--- config.mk ---
export PLATFORM = asap7
export DESIGN_NAME = top2_clap_light_flat
export DESIGN_NICKNAME = d
export VERILOG_FILES = /design/src/rtl/top2_clap_light_if.sv /design/src/rtl/top2_clap_light.sv /design/src/flat_wrapper.sv
export SDC_FILE = /design/constraint.sdc
export NUM_CORES = 1
export LEC_CHECK = 0
export BUFFER_PORTS_ARGS = -buffer_cell BUFx3_ASAP7_75t_R
export CAP_MARGIN = 20
export CELL_PAD_IN_SITES_DETAIL_PLACEMENT = 0
export CELL_PAD_IN_SITES_GLOBAL_PLACEMENT = 1
export CORE_MARGIN = 1
export CORE_UTILIZATION = 48
export CORNER = BC
export CTS_BUF_LIST = BUFx8_ASAP7_75t_R
export DETAILED_ROUTE_END_ITERATION = 10
export GPL_TIMING_DRIVEN = 1
export PLACE_DENSITY = 0.79
export SKIP_CTS_REPAIR_TIMING = 1
export SYNTH_ARGS = -nofsm -noshare
export SYNTH_HDL_FRONTEND = slang
export SYNTH_SLANG_ARGS = --single-unit
--- constraint.sdc ---
# times in ps, capacitances in fF
create_clock -name clock -period 850 [get_ports clock]
set_input_delay 127.5 -clock clock [delete_from_list [all_inputs] [get_ports clock]]
set_output_delay 127.5 -clock clock [all_outputs]
set_load 0.5 [all_outputs]
--- src/rtl/top2_clap_light_if.sv ---
// SPI link between the clap-light master and the microphone ADC.
// The master drives clock and chip select; the ADC returns serial data.
interface top2_clap_light_if;
    logic spi_clock;
    logic spi_chipselect;
    logic spi_data;

    modport master (
        output spi_clock,
        output spi_chipselect,
        input  spi_data
    );

    modport slave (
        input  spi_clock,
        input  spi_chipselect,
        output spi_data
    );
endinterface

--- src/rtl/top2_clap_light.sv ---
// Clap-clap light: SPI sample reader, windowed energy and double-clap
// detector that toggles the light output.
module top2_clap_light #(
    parameter int              SAMPLE_WIDTH     = 16,
    parameter int              SPI_DIV          = 2,
    parameter int              CS_IDLE          = 4,
    parameter int              WIN_LOG2         = 4,
    parameter longint unsigned ENERGY_THRESHOLD = 64'd1 << 30,
    parameter int              GAP_MAX          = 8
) (
    input  logic              clock,
    input  logic              nreset,
    top2_clap_light_if.master spi,
    output logic              toglite_state
);
    localparam int SW   = SAMPLE_WIDTH;
    localparam int EW   = 2 * SW + WIN_LOG2;
    localparam int CMAX = (CS_IDLE > 2 * SPI_DIV) ? CS_IDLE : 2 * SPI_DIV;
    localparam int CW   = $clog2(CMAX + 1);
    localparam int BW   = $clog2(SW);
    localparam int GW   = $clog2(GAP_MAX + 2);
    localparam logic [EW-1:0] THR = EW'(ENERGY_THRESHOLD);

    typedef enum logic [1:0] {
        S_IDLE,
        S_SELECT,
        S_SHIFT,
        S_DESELECT
    } spi_state_t;

    typedef enum logic {
        WAIT_FIRST,
        WAIT_SECOND
    } det_state_t;

    spi_state_t       spi_state;
    logic [CW-1:0]    cnt;
    logic [BW-1:0]    bit_cnt;
    logic [SW-1:0]    shift_reg;
    logic             cs_q;
    logic             sclk_q;
    logic             sample_valid;

    logic [EW-1:0]       acc;
    logic [WIN_LOG2-1:0] win_cnt;
    logic [EW-1:0]       energy_reg;
    logic                energy_ready_sig;

    det_state_t    det_state;
    logic [GW-1:0] gap;
    logic          loud_prev;

    logic signed [2*SW-1:0] sample_ext;
    logic [2*SW-1:0]        square;
    logic                   loud;
    logic                   clap;

    assign spi.spi_clock      = sclk_q;
    assign spi.spi_chipselect = cs_q;

    // Sign-extend first so full-scale negative squares cleanly to 2^30.
    assign sample_ext = {{SW{shift_reg[SW-1]}}, shift_reg};
    assign square     = sample_ext * sample_ext;

    assign loud = (energy_reg >= THR);
    assign clap = loud & ~loud_prev;

    always_ff @(posedge clock or negedge nreset) begin
        if (!nreset) begin
            spi_state    <= S_IDLE;
            cnt          <= '0;
            bit_cnt      <= '0;
            shift_reg    <= '0;
            cs_q         <= 1'b1;
            sclk_q       <= 1'b1;
            sample_valid <= 1'b0;
        end else begin
            sample_valid <= 1'b0;
            unique case (spi_state)
                S_IDLE: begin
                    if (cnt == CW'(CS_IDLE - 1)) begin
                        spi_state <= S_SELECT;
                        cs_q      <= 1'b0;
                        cnt       <= '0;
                    end else begin
                        cnt <= cnt + 1'b1;
                    end
                end
                S_SELECT: begin
                    if (cnt == CW'(SPI_DIV - 1)) begin
                        spi_state <= S_SHIFT;
                        sclk_q    <= 1'b0;
                        cnt       <= '0;
                        bit_cnt   <= '0;
                    end else begin
                        cnt <= cnt + 1'b1;
                    end
                end
                S_SHIFT: begin
                    // Low half ends: raise the clock and capture the bit.
                    if (cnt == CW'(SPI_DIV - 1)) begin
                        sclk_q    <= 1'b1;
                        shift_reg <= {shift_reg[SW-2:0], spi.spi_data};
                    end
                    if (cnt == CW'(2 * SPI_DIV - 1)) begin
                        cnt <= '0;
                        if (bit_cnt == BW'(SW - 1)) begin
                            spi_state <= S_DESELECT;
                        end else begin
                            sclk_q  <= 1'b0;
                            bit_cnt <= bit_cnt + 1'b1;
                        end
                    end else begin
                        cnt <= cnt + 1'b1;
                    end
                end
                S_DESELECT: begin
                    if (cnt == CW'(SPI_DIV - 1)) begin
                        spi_state    <= S_IDLE;
                        cs_q         <= 1'b1;
                        sample_valid <= 1'b1;
                        cnt          <= '0;
                    end else begin
                        cnt <= cnt + 1'b1;
                    end
                end
                default: spi_state <= S_IDLE;
            endcase
        end
    end

    always_ff @(posedge clock or negedge nreset) begin
        if (!nreset) begin
            acc              <= '0;
            win_cnt          <= '0;
            energy_reg       <= '0;
            energy_ready_sig <= 1'b0;
        end else begin
            energy_ready_sig <= 1'b0;
            if (sample_valid) begin
                win_cnt <= win_cnt + 1'b1;
                if (win_cnt == '1) begin
                    energy_reg       <= acc + EW'(square);
                    acc              <= '0;
                    energy_ready_sig <= 1'b1;
                end else begin
                    acc <= acc + EW'(square);
                end
            end
        end
    end

    always_ff @(posedge clock or negedge nreset) begin
        if (!nreset) begin
            det_state     <= WAIT_FIRST;
            gap           <= '0;
            loud_prev     <= 1'b0;
            toglite_state <= 1'b0;
        end else if (energy_ready_sig) begin
            loud_prev <= loud;
            unique case (det_state)
                WAIT_FIRST: begin
                    if (clap) begin
                        det_state <= WAIT_SECOND;
                        gap       <= '0;
                    end
                end
                WAIT_SECOND: begin
                    if (clap && gap != '0 && gap <= GW'(GAP_MAX)) begin
                        toglite_state <= ~toglite_state;
                        det_state     <= WAIT_FIRST;
                    end else begin
                        gap <= gap + 1'b1;
                        if (gap >= GW'(GAP_MAX)) begin
                            det_state <= WAIT_FIRST;
                        end
                    end
                end
                default: det_state <= WAIT_FIRST;
            endcase
        end
    end
endmodule

--- src/flat_wrapper.sv ---
// flat-port wrapper written by rule: the top's interface ports become plain ports
module top2_clap_light_flat 
#(
    parameter int              SAMPLE_WIDTH     = 16,
    parameter int              SPI_DIV          = 2,
    parameter int              CS_IDLE          = 4,
    parameter int              WIN_LOG2         = 4,
    parameter longint unsigned ENERGY_THRESHOLD = 64'd1 << 30,
    parameter int              GAP_MAX          = 8
)
  (clock, nreset, toglite_state, spi_spi_clock, spi_spi_chipselect, spi_spi_data);
  top2_clap_light_if spi_i ();
  input  logic clock;
  input  logic nreset;
  output logic toglite_state;
  output wire logic [$bits(spi_i.spi_clock)-1:0] spi_spi_clock;
  output wire logic [$bits(spi_i.spi_chipselect)-1:0] spi_spi_chipselect;
  input wire logic [$bits(spi_i.spi_data)-1:0] spi_spi_data;
  assign spi_spi_clock = spi_i.spi_clock;
  assign spi_spi_chipselect = spi_i.spi_chipselect;
  assign spi_i.spi_data = spi_spi_data;
  top2_clap_light #(.SAMPLE_WIDTH(SAMPLE_WIDTH), .SPI_DIV(SPI_DIV), .CS_IDLE(CS_IDLE), .WIN_LOG2(WIN_LOG2), .ENERGY_THRESHOLD(ENERGY_THRESHOLD), .GAP_MAX(GAP_MAX)) u_core (.clock(clock), .nreset(nreset), .spi(spi_i), .toglite_state(toglite_state));
endmodule
* After elaboration in Yosys (flattened, before gate mapping)
Cells that the tools add are included.
** Storage, ports and cells
- Register bits after elaboration :: 112
- Word-level logic and storage cells :: 92
- Output and inout port bits :: 3
- Input bits :: 3
** Operators by class
- Multiplexer cells :: 33
- Reduce and logical (&&, ||, !) cells :: 16
- Bitwise operators :: 4
- Eq/ne operators :: 15
- Multiply operators :: 1
- $add $sub $neg :: 5
- Magnitude comparators :: 3
** Operators with widths (number)
- adder 36 x 32 -> 36 bit :: 1
- greater-or-equal comparator 36 x 31 -> 1 bit, second input constant :: 1
- two-way mux 36 bit :: 1
- multiplier 16 x 16 -> 32 bit :: 1
- two-way mux 4 bit :: 5
- case mux 4 bit (2 select lines) :: 2
- two-way mux 1 bit :: 13
- adder 4 x 1 -> 4 bit, second input constant :: 3
- != test 2 x 1 -> 1 bit, second input constant :: 6
- two-way mux 2 bit :: 5
- AND reduction 3 bit :: 3
- == test 4 bit, second input constant :: 2
- case mux 2 bit (4 select lines) :: 1
- two-way mux 3 bit :: 2
- case mux 1 bit (2 select lines) :: 3
- case mux 3 bit (2 select lines) :: 1
- AND reduction 2 bit :: 3
- AND reduction 5 bit :: 1
- == test 2 bit, second input constant :: 2
- greater-or-equal comparator 4 bit, second input constant :: 1
- less-or-equal comparator 4 bit, second input constant :: 1
- != test 2 bit, second input constant :: 2
- AND reduction 4 bit :: 1
- nonzero test 2 bit :: 2
- other kinds (10) :: 14

* Longest topological paths before layout
Gate-level depths: netlist of run 1.
- Depth in word-level cells :: 6
- Depth in mapped cells :: 33

* Least setup slack after synthesis of run 1
OpenSTA, ideal clock, no wires.
- Path kind :: reg-to-reg
- Start point :: register u_core.shift_reg[2]
- End point :: register u_core.acc[35]
- Stages on the path, launching flop included :: 33
- Clock period less this slack :: 826.0 ps
- Data required time :: 834.7 ps
- Setup slack :: 24.0 ps
- Data arrival time :: 810.8 ps
- Cell sequence :: DFFASRHQNx1 BUFx2 BUFx2 OR2x2 INVx1 FAx1 INVx1 FAx1 NOR2x1 FAx1 XOR2x2 FAx1 INVx1 FAx1 INVx1 FAx1 INVx1 FAx1 OAI22x1 OA211x2 AOI21x1 OA21x2 OA21x2 OA21x2 NOR3x1 OR4x1 OA22x2 OR4x1 OA211x2 AO32x1 AO21x2 OR3x1 OAI21x1
** On the way
- Cells in the longest elaborated chain, start to end :: 3
** Ends and longest elaborated chain
- from (decl) :: line top2_clap_light.sv:39 : logic [SW-1:0] shift_reg;
- from (signal assigned) :: line top2_clap_light.sv:103 : shift_reg <= {shift_reg[SW-2:0], spi.spi_data};
- multiplier 16 x 16 -> 32 bit :: line top2_clap_light.sv:63 : assign square = sample_ext * sample_ext;
- adder 36 x 32 -> 36 bit :: line top2_clap_light.sv:147 : acc <= acc + EW'(square);
- two-way mux 36 bit :: line top2_clap_light.sv:142 : if (win_cnt == '1) begin
- to (signal assigned) :: line top2_clap_light.sv:147
- to (decl) :: line top2_clap_light.sv:44 : logic [EW-1:0] acc;
No other way between the ends.
A chain may end at the register's enable or synchronous reset.

* Worst setup path after layout of run 1
- Start point :: register u_core.shift_reg[13]
- End point :: register u_core.acc[35]
Same word-level chain as after synthesis.

==> results of run 1 <==
-- how the worst max path moves through the flow --
stage / from / end / slack [ps] / cells past startpoint
3_5_place_dp: u_core.shift_reg[11]$_DFFE_PN0P_ / u_core.acc[34]$_DFFE_PN0P_ / -25 / 26
2_1_floorplan: u_core.shift_reg[2]$_DFFE_PN0P_ / u_core.acc[35]$_DFFE_PN0P_ / 24 / 32
4_1_cts: u_core.shift_reg[11]$_DFFE_PN0P_ / u_core.acc[34]$_DFFE_PN0P_ / -28 / 26
6_report: u_core.shift_reg[13]$_DFFE_PN0P_ / u_core.acc[35]$_DFFE_PN0P_ / 24 / 27
5_1_grt: u_core.shift_reg[4]$_DFFE_PN0P_ / u_core.acc[35]$_DFFE_PN0P_ / -2 / 31
3_3_place_gp: u_core.shift_reg[11]$_DFFE_PN0P_ / u_core.acc[35]$_DFFE_PN0P_ / -17 / 26
-- worst register-to-register path, delay by kind of cell (launching register included) --
family | cells | stage delay (ps)
AND/OR/NAND/NOR | 6 | 150
buffers and inverters | 3 | 66
XOR/XNOR | 5 | 141
AO/OA/AOI/OAI | 9 | 204
adder cells (fa/ha/maj) | 4 | 189
flip-flops | 1 | 64
-- layer usage --
layer / global-route usage / up-vias / wire [um]
M2: 0.2223 / 8029 / 1545
M7: 0 / - / 0
M5: 0.01328 / 0 / 32
M3: 0.1735 / 504 / 1846
M1: - / 5123 / -
M6: 0 / 0 / 0
M4: 0.01052 / 17 / 211
-- stage by stage --
step,instances,util
final,1958,0.5127
after global routing,1958,0.5127
after CTS,1924,0.5053
after detailed placement,1908,0.4978
after global placement,1907,0.4975
after floorplan,1788,-
-- kinds of logic after synthesis --
group           synth area share
fa+ha+maj                 0.2099
compound gates            0.1588
other cells            0.0002092
buf+inv                  0.09866
simple gates              0.1977
xor+xnor                  0.1860
flops                     0.1487
-- final cells by class --
type	count	share of cell area
clock buffers	9	0.007088
clock inverters	7	0.007416
inverters	321	0.06320
multi-input cells	1217	0.7082
flip-flops and latches	82	0.1399
well taps	154	0.02021
tie cells	82	0.01614
repair buffers	86	0.03780
-- power groups by stage --
stage | sequential (mW) | clock [mW] | combinational [mW]
6_report | 0.0897 | 0.124 | 1.34
2_1_floorplan | 0.0906 | 0 | 1.20
4_1_cts | 0.0904 | 0.127 | 1.28
5_1_grt | 0.0897 | 0.132 | 1.40
3_3_place_gp | 0.0926 | 0 | 1.26
3_5_place_dp | 0.0927 | 0 | 1.27
-- synth_stat cells (2+ instances only) --
cell,count,share of area
INVx1,321,0.067
FAx1,172,0.17
XNOR2x2,168,0.13
NOR2x1,144,0.060
AND2x2,85,0.036
DFFASRHQNx1,82,0.15
BUFx2,80,0.028
XOR2x2,68,0.052
MAJx2,67,0.042
OA21x2,65,0.032
NAND2x1,60,0.025
OR3x1,52,0.022
OR2x2,50,0.021
AO21x1,45,0.019
OAI21x1,29,0.016
OR4x1,29,0.014
OAI22x1,24,0.017
AND3x1,23,0.0096
AOI21x1,23,0.013
OA211x2,23,0.013
AO22x1,13,0.0082
AO32x1,13,0.0073
AND4x1,10,0.0049
AO211x2,6,0.0067
AOI211x1,6,0.0050
OA22x2,6,0.0042
XNOR2x1,6,0.0050
AO221x1,4,0.0028
AOI22x1,4,0.0028
BUFx6f,4,0.0028
NAND3x1,4,0.0031
AOI221x1,3,0.0029
OA31x2,3,0.0031
AND5x1,2,0.0011
AO21x2,2,0.00098
AO31x2,2,0.0022
BUFx3,2,0.00084
OA222x2,2,0.0017
==> impl_summary.md, run 1 <==
Clocking
In this run, CTS created clock tree buffers numbering 9. The clock tree synthesis step divided the H-tree into 3 levels. The clock net in this run drives a total of ~80 sinks. After clock tree synthesis, the clock-pin slew on the worst setup and hold paths is ~15 ps. No sink is reached through more buffers than the 2 on the longest clock path.

The TritonCTS clock tree is built. The clock reaches the later pin of the worst-skew pair after roughly 45 ps. The root buffer selected by CTS is BUFx8.

Floorplan
The floorplan step defined a die boundary enclosing between 500 and 600 um2. In this run the horizontal extent of the chip is 22.87 um. The initial cell density of the core is 0.4825.

The die is ~23 um tall. The I/O pin count is 6. The total area inside the core boundary comes to 433.3 um2. The row count is 77.

Setup path
The critical path contains buffers and inverters numbering 3 combined. The arrival time at the worst endpoint is around 860 ps. The setup slack of the worst register-to-register path is ~24 ps.

The kind of cell with the highest combined delay along the critical path is compound AO/OA/AOI/OAI gates. For the worst setup path, the data required time is 882 ps. In this run the critical register-to-register path is launched from u_core.shift_reg[13]$_DFFE_PN0P_. The library cell appearing most often on the critical path is XNOR2x2. The endpoint type of the worst setup path is a flop. The slowest library cell on the worst path is FAx1. The critical path is of the flop to flop type.

The maximum net fanout on the critical path is 13. The worst register-to-register path ends at u_core.acc[35]$_DFFE_PN0P_. Counting cells, the worst reg-to-reg path comes to 27. On the worst path, the slowest cell contributes a delay of roughly 71 ps.

STA classifies the critical path startpoint as a flop.

Timing
After layout, the worst setup slack is roughly 24 ps. The final hold violation count was 0. After layout, the minimum clock period comes to between 800 and 900 ps. The share of the clock period used by the worst path after layout is 0.9720.

The worst hold slack after final layout is about 38 ps. The maximum frequency from static timing analysis is about 1200 MHz. The number of slew-limit violations in the final report is 0.

The worst pin sits at a relative slew slack of 0.4409. Between clock sinks in the finished design, the worst skew comes to 3.690 ps. The total negative slack for setup checks is 0 ps. The count of endpoints failing setup in the final report is 0. The transition time at the pin with the least slew margin is ~180 ps.

Synthesis
The most instantiated flip-flop cell in the synthesis netlist is DFFASRHQNx1. The count of unique library cells instantiated by Yosys is 43. The number of register bits inferred by synthesis is 82. The sequential area share after synthesis is 0.1487. The average instance in the mapped netlist occupies about 0.12 um2.

The cell area after synthesis is between 200 and 250 um2. The cell count after synthesis came out at roughly 1,700. Of all flip-flops after synthesis, the portion carrying an async set or reset was 1.000. The total number of yosys warnings is 1.

Worst hold path
Counting instances, the worst hold path has a depth of 1. In this run the worst hold path is classified as flop to flop. The worst hold path begins at u_core.acc[2]$_DFFE_PN0P_. The path with the worst hold slack has its endpoint at u_core.acc[2]$_DFFE_PN0P_.

Finish
Of the cells placed in the final design, the portion with a size suffix greater than 1 is 0.3609. The number of flip-flops in the largest register is 36. The filler cell count in the final layout is 2,286. Summing all multi-input logic gate instances after layout gives 157.3 um2. At the end of the flow, the number of nets in the layout was roughly 2,000.

The final design instance area without fill is around 220 um2. In the layout the commonest cells are 321 x INVx1, 172 x FAx1, 168 x XNOR2x2. Leaving out fill and tap cells, the most frequent cell in the layout is INVx1.

The area growth from synthesis to final layout is 6.248%. 0 antenna diodes ended up in the layout. Registers take between 30 and 40 um2.

Global route
The global router's overall resource usage is 0.08632. The first global-routing pass estimated roughly 6100 um of wire. The via count of the first global-routing pass came to around 13,000. Entering global routing, the biggest net connects 46 pins. The global route total overflow is 0.

Pwr
Power spread over the standard cell area amounts to between 7000 and 8000 nW/um2. The worst voltage drop across the vdd grid is ~4.1 mV. Of the total power, registers draw 0.058. The switching fraction of total power is 0.4755.

The internal cell power is 0.8160 mW. The leakage dissipation is 154.3 nW. Power comes to around 1.6 mW. The logic gate share of total power is 0.862.

The net load switching power is 0.7398 mW. The fraction of power consumed by the clock network is 0.080.

Detailed routing
The DRC violations left is 0. The first detailed-routing pass took 4 iterations. The via-per-instance ratio is 6.983. After detailed routing, the average wire length per cell comes to approximately 1.9 um.

The remaining number of nets flagged by the antenna check after routing is 0. The vias after detailed routing is about 14,000. The routed design has roughly 3600 um of wire. The detailed router finished its first iteration with roughly 370 violations.

Place
The number of buffer cells added on primary ports is 5. The worst-case setup slack after placement is -24.85 ps. The detailed-placement wirelength estimate is approximately 3000 um. At the end of routability-driven placement, the weighted congestion stood at 0.5637. In this run the cell area measured after placement is between 200 and 250 um2.

Flow run
The number of max-capacitance violations reported is 0.

Outcome
The flow ran to the end, and the final reports show no timing, DRC or antenna violations.
No activity file was read; power rests on OpenSTA's default activity.
==> inputs of run 2 (changes only) <==
Settings changed: REMOVE_ABC_BUFFERS set to 1.
==> run 2 against run 1 <==
  * Sequential share of layout area barely moved
  * Critical path depth rose by 4
  * Register-to-register slack barely moved
  * Fmax rose by 0.10%
  * Cell count rose by 0.36%
  * Hold slack improved by 0.20 ps
  * Global-route usage rose by 0.23 points
  * Setup slack improved by 0.86 ps
  * Die area did not move
  * Utilization barely moved
  * Non-clock buffer count rose by 7
  * Combinational power barely moved
  * Critical path type unchanged
  * Critical endpoint unchanged
==> impl_summary.md, run 2 (same netlist as run 1, synthesis figures left out) <==
Clocking
The TritonCTS sink count is 82 (unchanged). The clock slew at the register clock pins of the worst setup and hold paths was 14 ps (about the same). The latest clock arrival within the worst-skew pair is 46 ps (about the same). The maximum buffer depth of the clock tree is 2 (unchanged). The number of H-tree levels is 3 (unchanged). Clock tree synthesis selected as its root buffer the cell BUFx8. The TritonCTS clock tree is built.

The CTS buffer count is 9 (unchanged).

Pwr
The total power came to 1.549 mW (-0.44%). The power density over cell area is 6970 nW/um2 (-0.48%). The internal cell power came to 0.8160 mW (about the same). The logic gate share of total power came to 0.866 (+0.004).

The leakage dissipation is 154.9 nW (+0.38%). The sequential cell fraction of total power is 0.058 (about the same). The net load switching power is 0.7330 mW (-0.92%). The switching fraction of total power was 0.4732 (-0.002283). The worst voltage drop across the vdd grid is 3.404 mV (-18%). The fraction of power consumed by the clock network is 0.076 (-0.004).

Setup path
Grouping stages by cell kind, the critical path spends the most delay in compound AO/OA/AOI/OAI gates. The buffers plus inverters on the worst setup path is 6 (+3). STA classifies the critical path startpoint as a flop. The maximum net fanout on the critical path is 29 (+16). The slowest library cell on the worst path is DFFASRHQNx1.

STA classifies the critical path endpoint as a flop. The delay of the slowest cell on the worst path is 68 ps (-3 ps). The library cell appearing most often on the critical path is FAx1. The critical path start-end classification is flop to flop. The setup slack of the worst register-to-register path is 25 ps (about the same). The arrival time at the worst endpoint came to 856 ps (-2 ps). The critical path required time came to 880 ps (-2 ps).

Detailed routing
The via-per-instance ratio was 7.030 (+0.67%). The sum of routed wire length over all layers was 3742 um (+2.9%). The average wire length per cell after detail routing is 1.904 um (+2.6%). The length of the first detailed-routing pass in iterations is 4 (unchanged). The DRC violations left is 0 (unchanged). The DRC violation total after the first TritonRoute iteration is 329 (-10%).

The vias after detailed routing is 13,810 (+1.0%). The remaining number of nets flagged by the antenna check after routing is 0 (unchanged).

Floorplan
The die area is 523.1 um2 (unchanged). The row count was 77 (unchanged). The die span in y is 22.87 um (unchanged). The initial cell density of the core came to 0.4825 (unchanged). The x dimension of the die is 22.87 um (unchanged). The placeable core region is 433.3 um2 (unchanged). The I/O pin count is 6 (unchanged).

Timing
The time the final worst path needs with I/O delays and setup is 825.3 ps (-0.8642 ps). The worst hold slack after final layout is 38.57 ps (+0.2006 ps). The share of the clock period used by the worst path after layout is 0.9710 (-0.001017).

The transition time at the pin with the least slew margin came to 190.4 ps (+11.50 ps). The maximum frequency from static timing analysis is 1212 MHz (+0.10%). The final hold violation count is 0 (unchanged). The count of endpoints failing setup in the final report is 0 (unchanged). The clock skew is 4.120 ps (+0.4300 ps). The total negative slack for setup checks is 0 ps (unchanged). The relative slew slack is 0.4050 (-0.03593). The number of slew-limit violations in the final report is 0 (unchanged).

Finish
The filler cell count in the final layout was 2,306 (+0.87%). The post-layout utilization of the core came to 0.5129 (about the same). The filler-free cell count of the finished design came to 1,965 (+0.36%). The area growth from synthesis to final layout was 6.296% (about the same).

In the layout the commonest cells are 322 x INVx1, 172 x FAx1, 168 x XNOR2x2. The number of flip-flops in the largest register came to 36 (unchanged). The antenna diode instance count came to 0 (unchanged). The library cell used most frequently in the layout, excluding fill and tap cells, is INVx1. The share of layout cells above drive strength 1 is 0.3633 (+0.002470). The final-stage net count came to 1,981 (+0.35%).

Place
The count of placed standard cells including taps was 1,908 (unchanged). The detailed-placement wirelength estimate is 3046 um (+1.1%). The number of buffer cells added on primary ports is 5 (unchanged).

The final estimated routing congestion in global placement is 0.5776 (+2.5%).

Global route
The maximum number of pins on one net before global-route repair is 58 (+26%). The global route total overflow is 0 (unchanged). The via count of the first global-routing pass is 12,570 (+0.040%). The global router's overall resource usage is 0.08858 (+0.002258). The wire length of the first global-routing pass is 6195 um (+1.6%).

Worst hold path
The worst hold path belongs to the class flop to flop.

Outcome
The flow ran to the end, and the final reports show no timing, DRC or antenna violations.

Flow run
The number of max-capacitance violations reported is 0 (unchanged).
run 2: layout make-up:
type	count	area, um2	area share
inverters	321	14.04	0.06317
repair buffers	93	9.244	0.04159
tie cells	82	3.587	0.01614
clock buffers	10	1.750	0.007871
clock inverters	6	0.7144	0.003214
well taps	154	4.491	0.02020
multi-input cells	1217	157.4	0.7080
flip-flops and latches	82	31.08	0.1398
run 2: metrics by stage:
| stage | instance area [um2] | setup slack [ps] |
|---|---|---|
| final | 222.3 | 24.65 |
| after global routing | 222.3 | -0.5055 |
| after CTS | 218.4 | -19.30 |
| after detailed placement | 216.0 | -17.65 |
| after global placement | 215.4 | -6.353 |
| after floorplan | 206.1 | -69.41 |
run 2: power groups by stage:
stage | logic, mW | clock network, mW | registers (mW)
finish | 1.34 | 0.118 | 0.0892
global route | 1.40 | 0.124 | 0.0893
CTS | 1.28 | 0.120 | 0.0896
detailed placement | 1.28 | 0 | 0.0917
global placement | 1.27 | 0 | 0.0918
floorplan | 1.15 | 0 | 0.0987
run 2: worst paths after layout:
path / startpoint / to / cells past startpoint
setup / recovery: u_core.shift_reg[0]$_DFFE_PN0P_ / u_core.acc[35]$_DFFE_PN0P_ / 31
hold / removal: u_core.acc[35]$_DFFE_PN0P_ / u_core.acc[35]$_DFFE_PN0P_ / 1
setup reg to reg: u_core.shift_reg[0]$_DFFE_PN0P_ / u_core.acc[35]$_DFFE_PN0P_ / 31
hold reg to reg: u_core.acc[35]$_DFFE_PN0P_ / u_core.acc[35]$_DFFE_PN0P_ / 1
max in group asynchronous: nreset / u_core.acc[9]$_DFFE_PN0P_ / 2
min in group asynchronous: nreset / u_core.cnt[0]$_DFF_PN0_ / 1
run 2: routing by layer:
metal	track usage	wire [um]	part of all wire
M7	0	0	0
M6	0	0	0
M5	0.01328	35	0.0094
M4	0.009709	226	0.060
M3	0.1801	1919	0.51
M2	0.2269	1561	0.42
run 2: worst register-to-register path, delay by kind of cell (launching register included):
kind	cells	stage delay (ps)
buf+inv	6	105
fa+ha+maj	6	190
simple gates	7	163
xor+xnor	1	33
compound gates	11	254
flops	1	68
==> inputs of run 3 (changes only) <==
Settings changed: CORE_UTILIZATION 48 to 57, PLACE_DENSITY 0.79 to 0.88, REMOVE_ABC_BUFFERS 1 to not set, SKIP_CTS_REPAIR_TIMING 1 to not set.
Clock period 850 ps to 1050 ps, I/O delays scaled along.
==> run 3 against run 2 <==
  * Die area is 14% lower
  * Power down 24%
  * Hold slack worse by 0.43 ps
  * Via count is 2.1% lower
  * Final area shrank 3.4%
  * Cell count fell by 4.2%
  * Routed wire length decreased by 3.3%
  * Fmax is 11% lower
  * Non-clock buffer count fell by 68
==> impl_summary.md, run 3 (same netlist as run 1, synthesis figures left out) <==
Detailed routing
The average wire length per cell after detail routing is 1.921 um (+0.87%). The DRC violation total after the first TritonRoute iteration is 404 (+23%). The remaining number of nets flagged by the antenna check after routing is 0 (unchanged). The sum of routed wire length over all layers is 3617 um (-3.3%). The vias after detailed routing is 13,520 (-2.1%).

The DRC violations left is 0 (unchanged). The via-per-instance ratio came to 7.181 (+2.1%). The length of the first detailed-routing pass in iterations was 4 (unchanged).

Place
The count of placed standard cells including taps is 1,867 (-2.1%). The final estimated routing congestion in global placement was 0.5900 (+2.1%). The worst-case setup slack after placement is 124.8 ps (+142.5 ps). The cell area reported after detailed placement is 212.4 um2 (-1.7%). The number of buffer cells added on primary ports is 5 (unchanged). The detailed-placement wirelength estimate is 2922 um (-4.1%).

Timing
The relative slew slack is 0.2804 (-0.1246). The worst path setup slack after routing is 121.5 ps (+96.83 ps). The maximum frequency from static timing analysis was 1077 MHz (-11%). The time the final worst path needs with I/O delays and setup is 928.5 ps (+103.2 ps). The transition time at the pin with the least slew margin is 230.3 ps (+39.87 ps).

The total negative slack for setup checks is 0 ps (unchanged). The worst hold slack after final layout was 38.14 ps (-0.4332 ps). The final hold violation count came to 0 (unchanged).

The clock skew is 3.536 ps (-0.5844 ps). Setup repair after global routing left no endpoint under its margin. The number of slew-limit violations in the final report was 0 (unchanged).

The share of the clock period used by the worst path after layout is 0.8843 (-0.08670). The count of endpoints failing setup in the final report is 0 (unchanged).

Clocking
The number of H-tree levels is 3 (unchanged). The number of hold buffers added after CTS is 0. Gates resized during post-CTS repair numbered 0. The TritonCTS clock tree is built. The clock slew at the register clock pins of the worst setup and hold paths came to 15 ps (about the same). The root buffer selected by CTS is BUFx8.

The latest clock arrival within the worst-skew pair is 45 ps (about the same). The maximum buffer depth of the clock tree came to 2 (unchanged). Once the clock tree was built, the setup fixing pass inserted 0 buffers.

The TritonCTS sink count is 82 (unchanged). The CTS buffer count is 9 (unchanged).

Pwr
The power density over cell area came to 5494 nW/um2 (-21%). The worst voltage drop across the vdd grid is 3.665 mV (+7.7%). The leakage dissipation came to 147.8 nW (-4.6%).

The total power is 1.180 mW (-24%).

Floorplan
The x dimension of the die is 21.15 um (-7.5%). The placeable core region is 361.3 um2 (-17%). The row count is 70 (-9.1%).

The die area is 447.4 um2 (-14%). The initial cell density of the core is 0.5788 (+0.09624). The I/O pin count was 6 (unchanged). The die span in y came to 21.15 um (-7.5%).

Finish
The storage element area is 31.08 um2 (unchanged). The most common library cell in the layout ignoring fill and taps is INVx1. The filler-free cell count of the finished design is 1,883 (-4.2%). The post-layout utilization of the core came to 0.5946 (+0.08163).

The library cells used most frequently in the layout, excluding fill and tap cells, are 322 x INVx1, 172 x FAx1, 168 x XNOR2x2. The number of flip-flops in the largest register is 36 (unchanged). The multi-input combinational cell area is 157.3 um2 (about the same). The antenna diode instance count came to 0 (unchanged). The final design instance area without fill is 214.8 um2 (-3.4%). From synthesis to final layout, the design area changed by 2.726%. The final-stage net count is 1,913 (-3.4%). The share of layout cells above drive strength 1 is 0.3379 (-0.02541).

The filler cell count in the final layout is 1,960 (-15%).

Setup path
The critical path required time came to 1080 ps (+199 ps). The worst setup path is launched from a flop. The endpoint type of the worst setup path is a flop.

The worst setup path is of the flop to flop kind. The arrival time at the worst endpoint came to 958 ps (+102 ps). The maximum net fanout on the critical path is 12 (-59%).

Flow run
The number of max-capacitance violations reported is 0 (unchanged).

Outcome
The run finished with clean final reports.

Global route
The via count of the first global-routing pass is 12,560 (-0.080%). The global router's overall resource usage is 0.1005 (+0.01191). The wire length of the first global-routing pass is 6044 um (-2.4%).

The maximum number of pins on one net before global-route repair is 53 (-8.6%). The global route total overflow is 0 (unchanged).

Worst hold path
In this run the worst hold path is classified as flop to flop.
==> run 3: layout make-up <==
type / count / area share
multi-input cells: 1217 / 0.7325
flip-flops and latches: 82 / 0.1447
inverters: 321 / 0.06536
well taps: 140 / 0.01900
tie cells: 82 / 0.01670
repair buffers: 25 / 0.01045
clock buffers: 9 / 0.007330
clock inverters: 7 / 0.003937
==> run 3: critical path, cell delays in order, from the launching register on <==
cell,delay [ps]
DFFASRHQNx1,84
OR2x2,31
FAx1,77
FAx1,54
INVx1,15
FAx1,33
INVx1,13
FAx1,30
INVx1,14
FAx1,30
INVx1,14
FAx1,121
XOR2x2,45
AO32x1,28
AO21x2,28
AOI21x1,30
OA21x2,26
OA21x2,23
OAI21x1,15
AO21x1,25
XNOR2x1,28
OR4x1,29
OA211x2,28
AO32x1,27
AO21x2,24
OR3x1,24
OAI21x1,7
==> run 3: power breakdown <==
part | switching, mW | internal [mW]
Sequential | 0.00236 | 0.0709
Combinational | 0.524 | 0.489
Clock | 0.0513 | 0.0433
==> run 3: layer usage <==
layer	wire [um]	share of wire	track usage	up-vias
M1	-	-	-	5002
M2	1459	0.40	0.2557	7911
M3	1858	0.51	0.2043	584
M4	262	0.072	0.01446	24
M5	35	0.0097	0.01460	0
M6	0	0	0	0
M7	0	0	0	-
==> run 3: final timing paths <==
path / start / end / slack (ps) / depth (start not counted)
worst max-delay path: u_core.shift_reg[2]$_DFFE_PN0P_ / u_core.acc[35]$_DFFE_PN0P_ / 121 / 26
worst min-delay path: u_core.acc[2]$_DFFE_PN0P_ / u_core.acc[2]$_DFFE_PN0P_ / 38 / 1
worst max register to register: u_core.shift_reg[2]$_DFFE_PN0P_ / u_core.acc[35]$_DFFE_PN0P_ / 121 / 26
worst min register to register: u_core.acc[2]$_DFFE_PN0P_ / u_core.acc[2]$_DFFE_PN0P_ / 38 / 1
max in group asynchronous: nreset / u_core.acc[7]$_DFFE_PN0P_ / 832 / 2
min in group asynchronous: nreset / u_core.cnt[2]$_DFF_PN0_ / 119 / 1
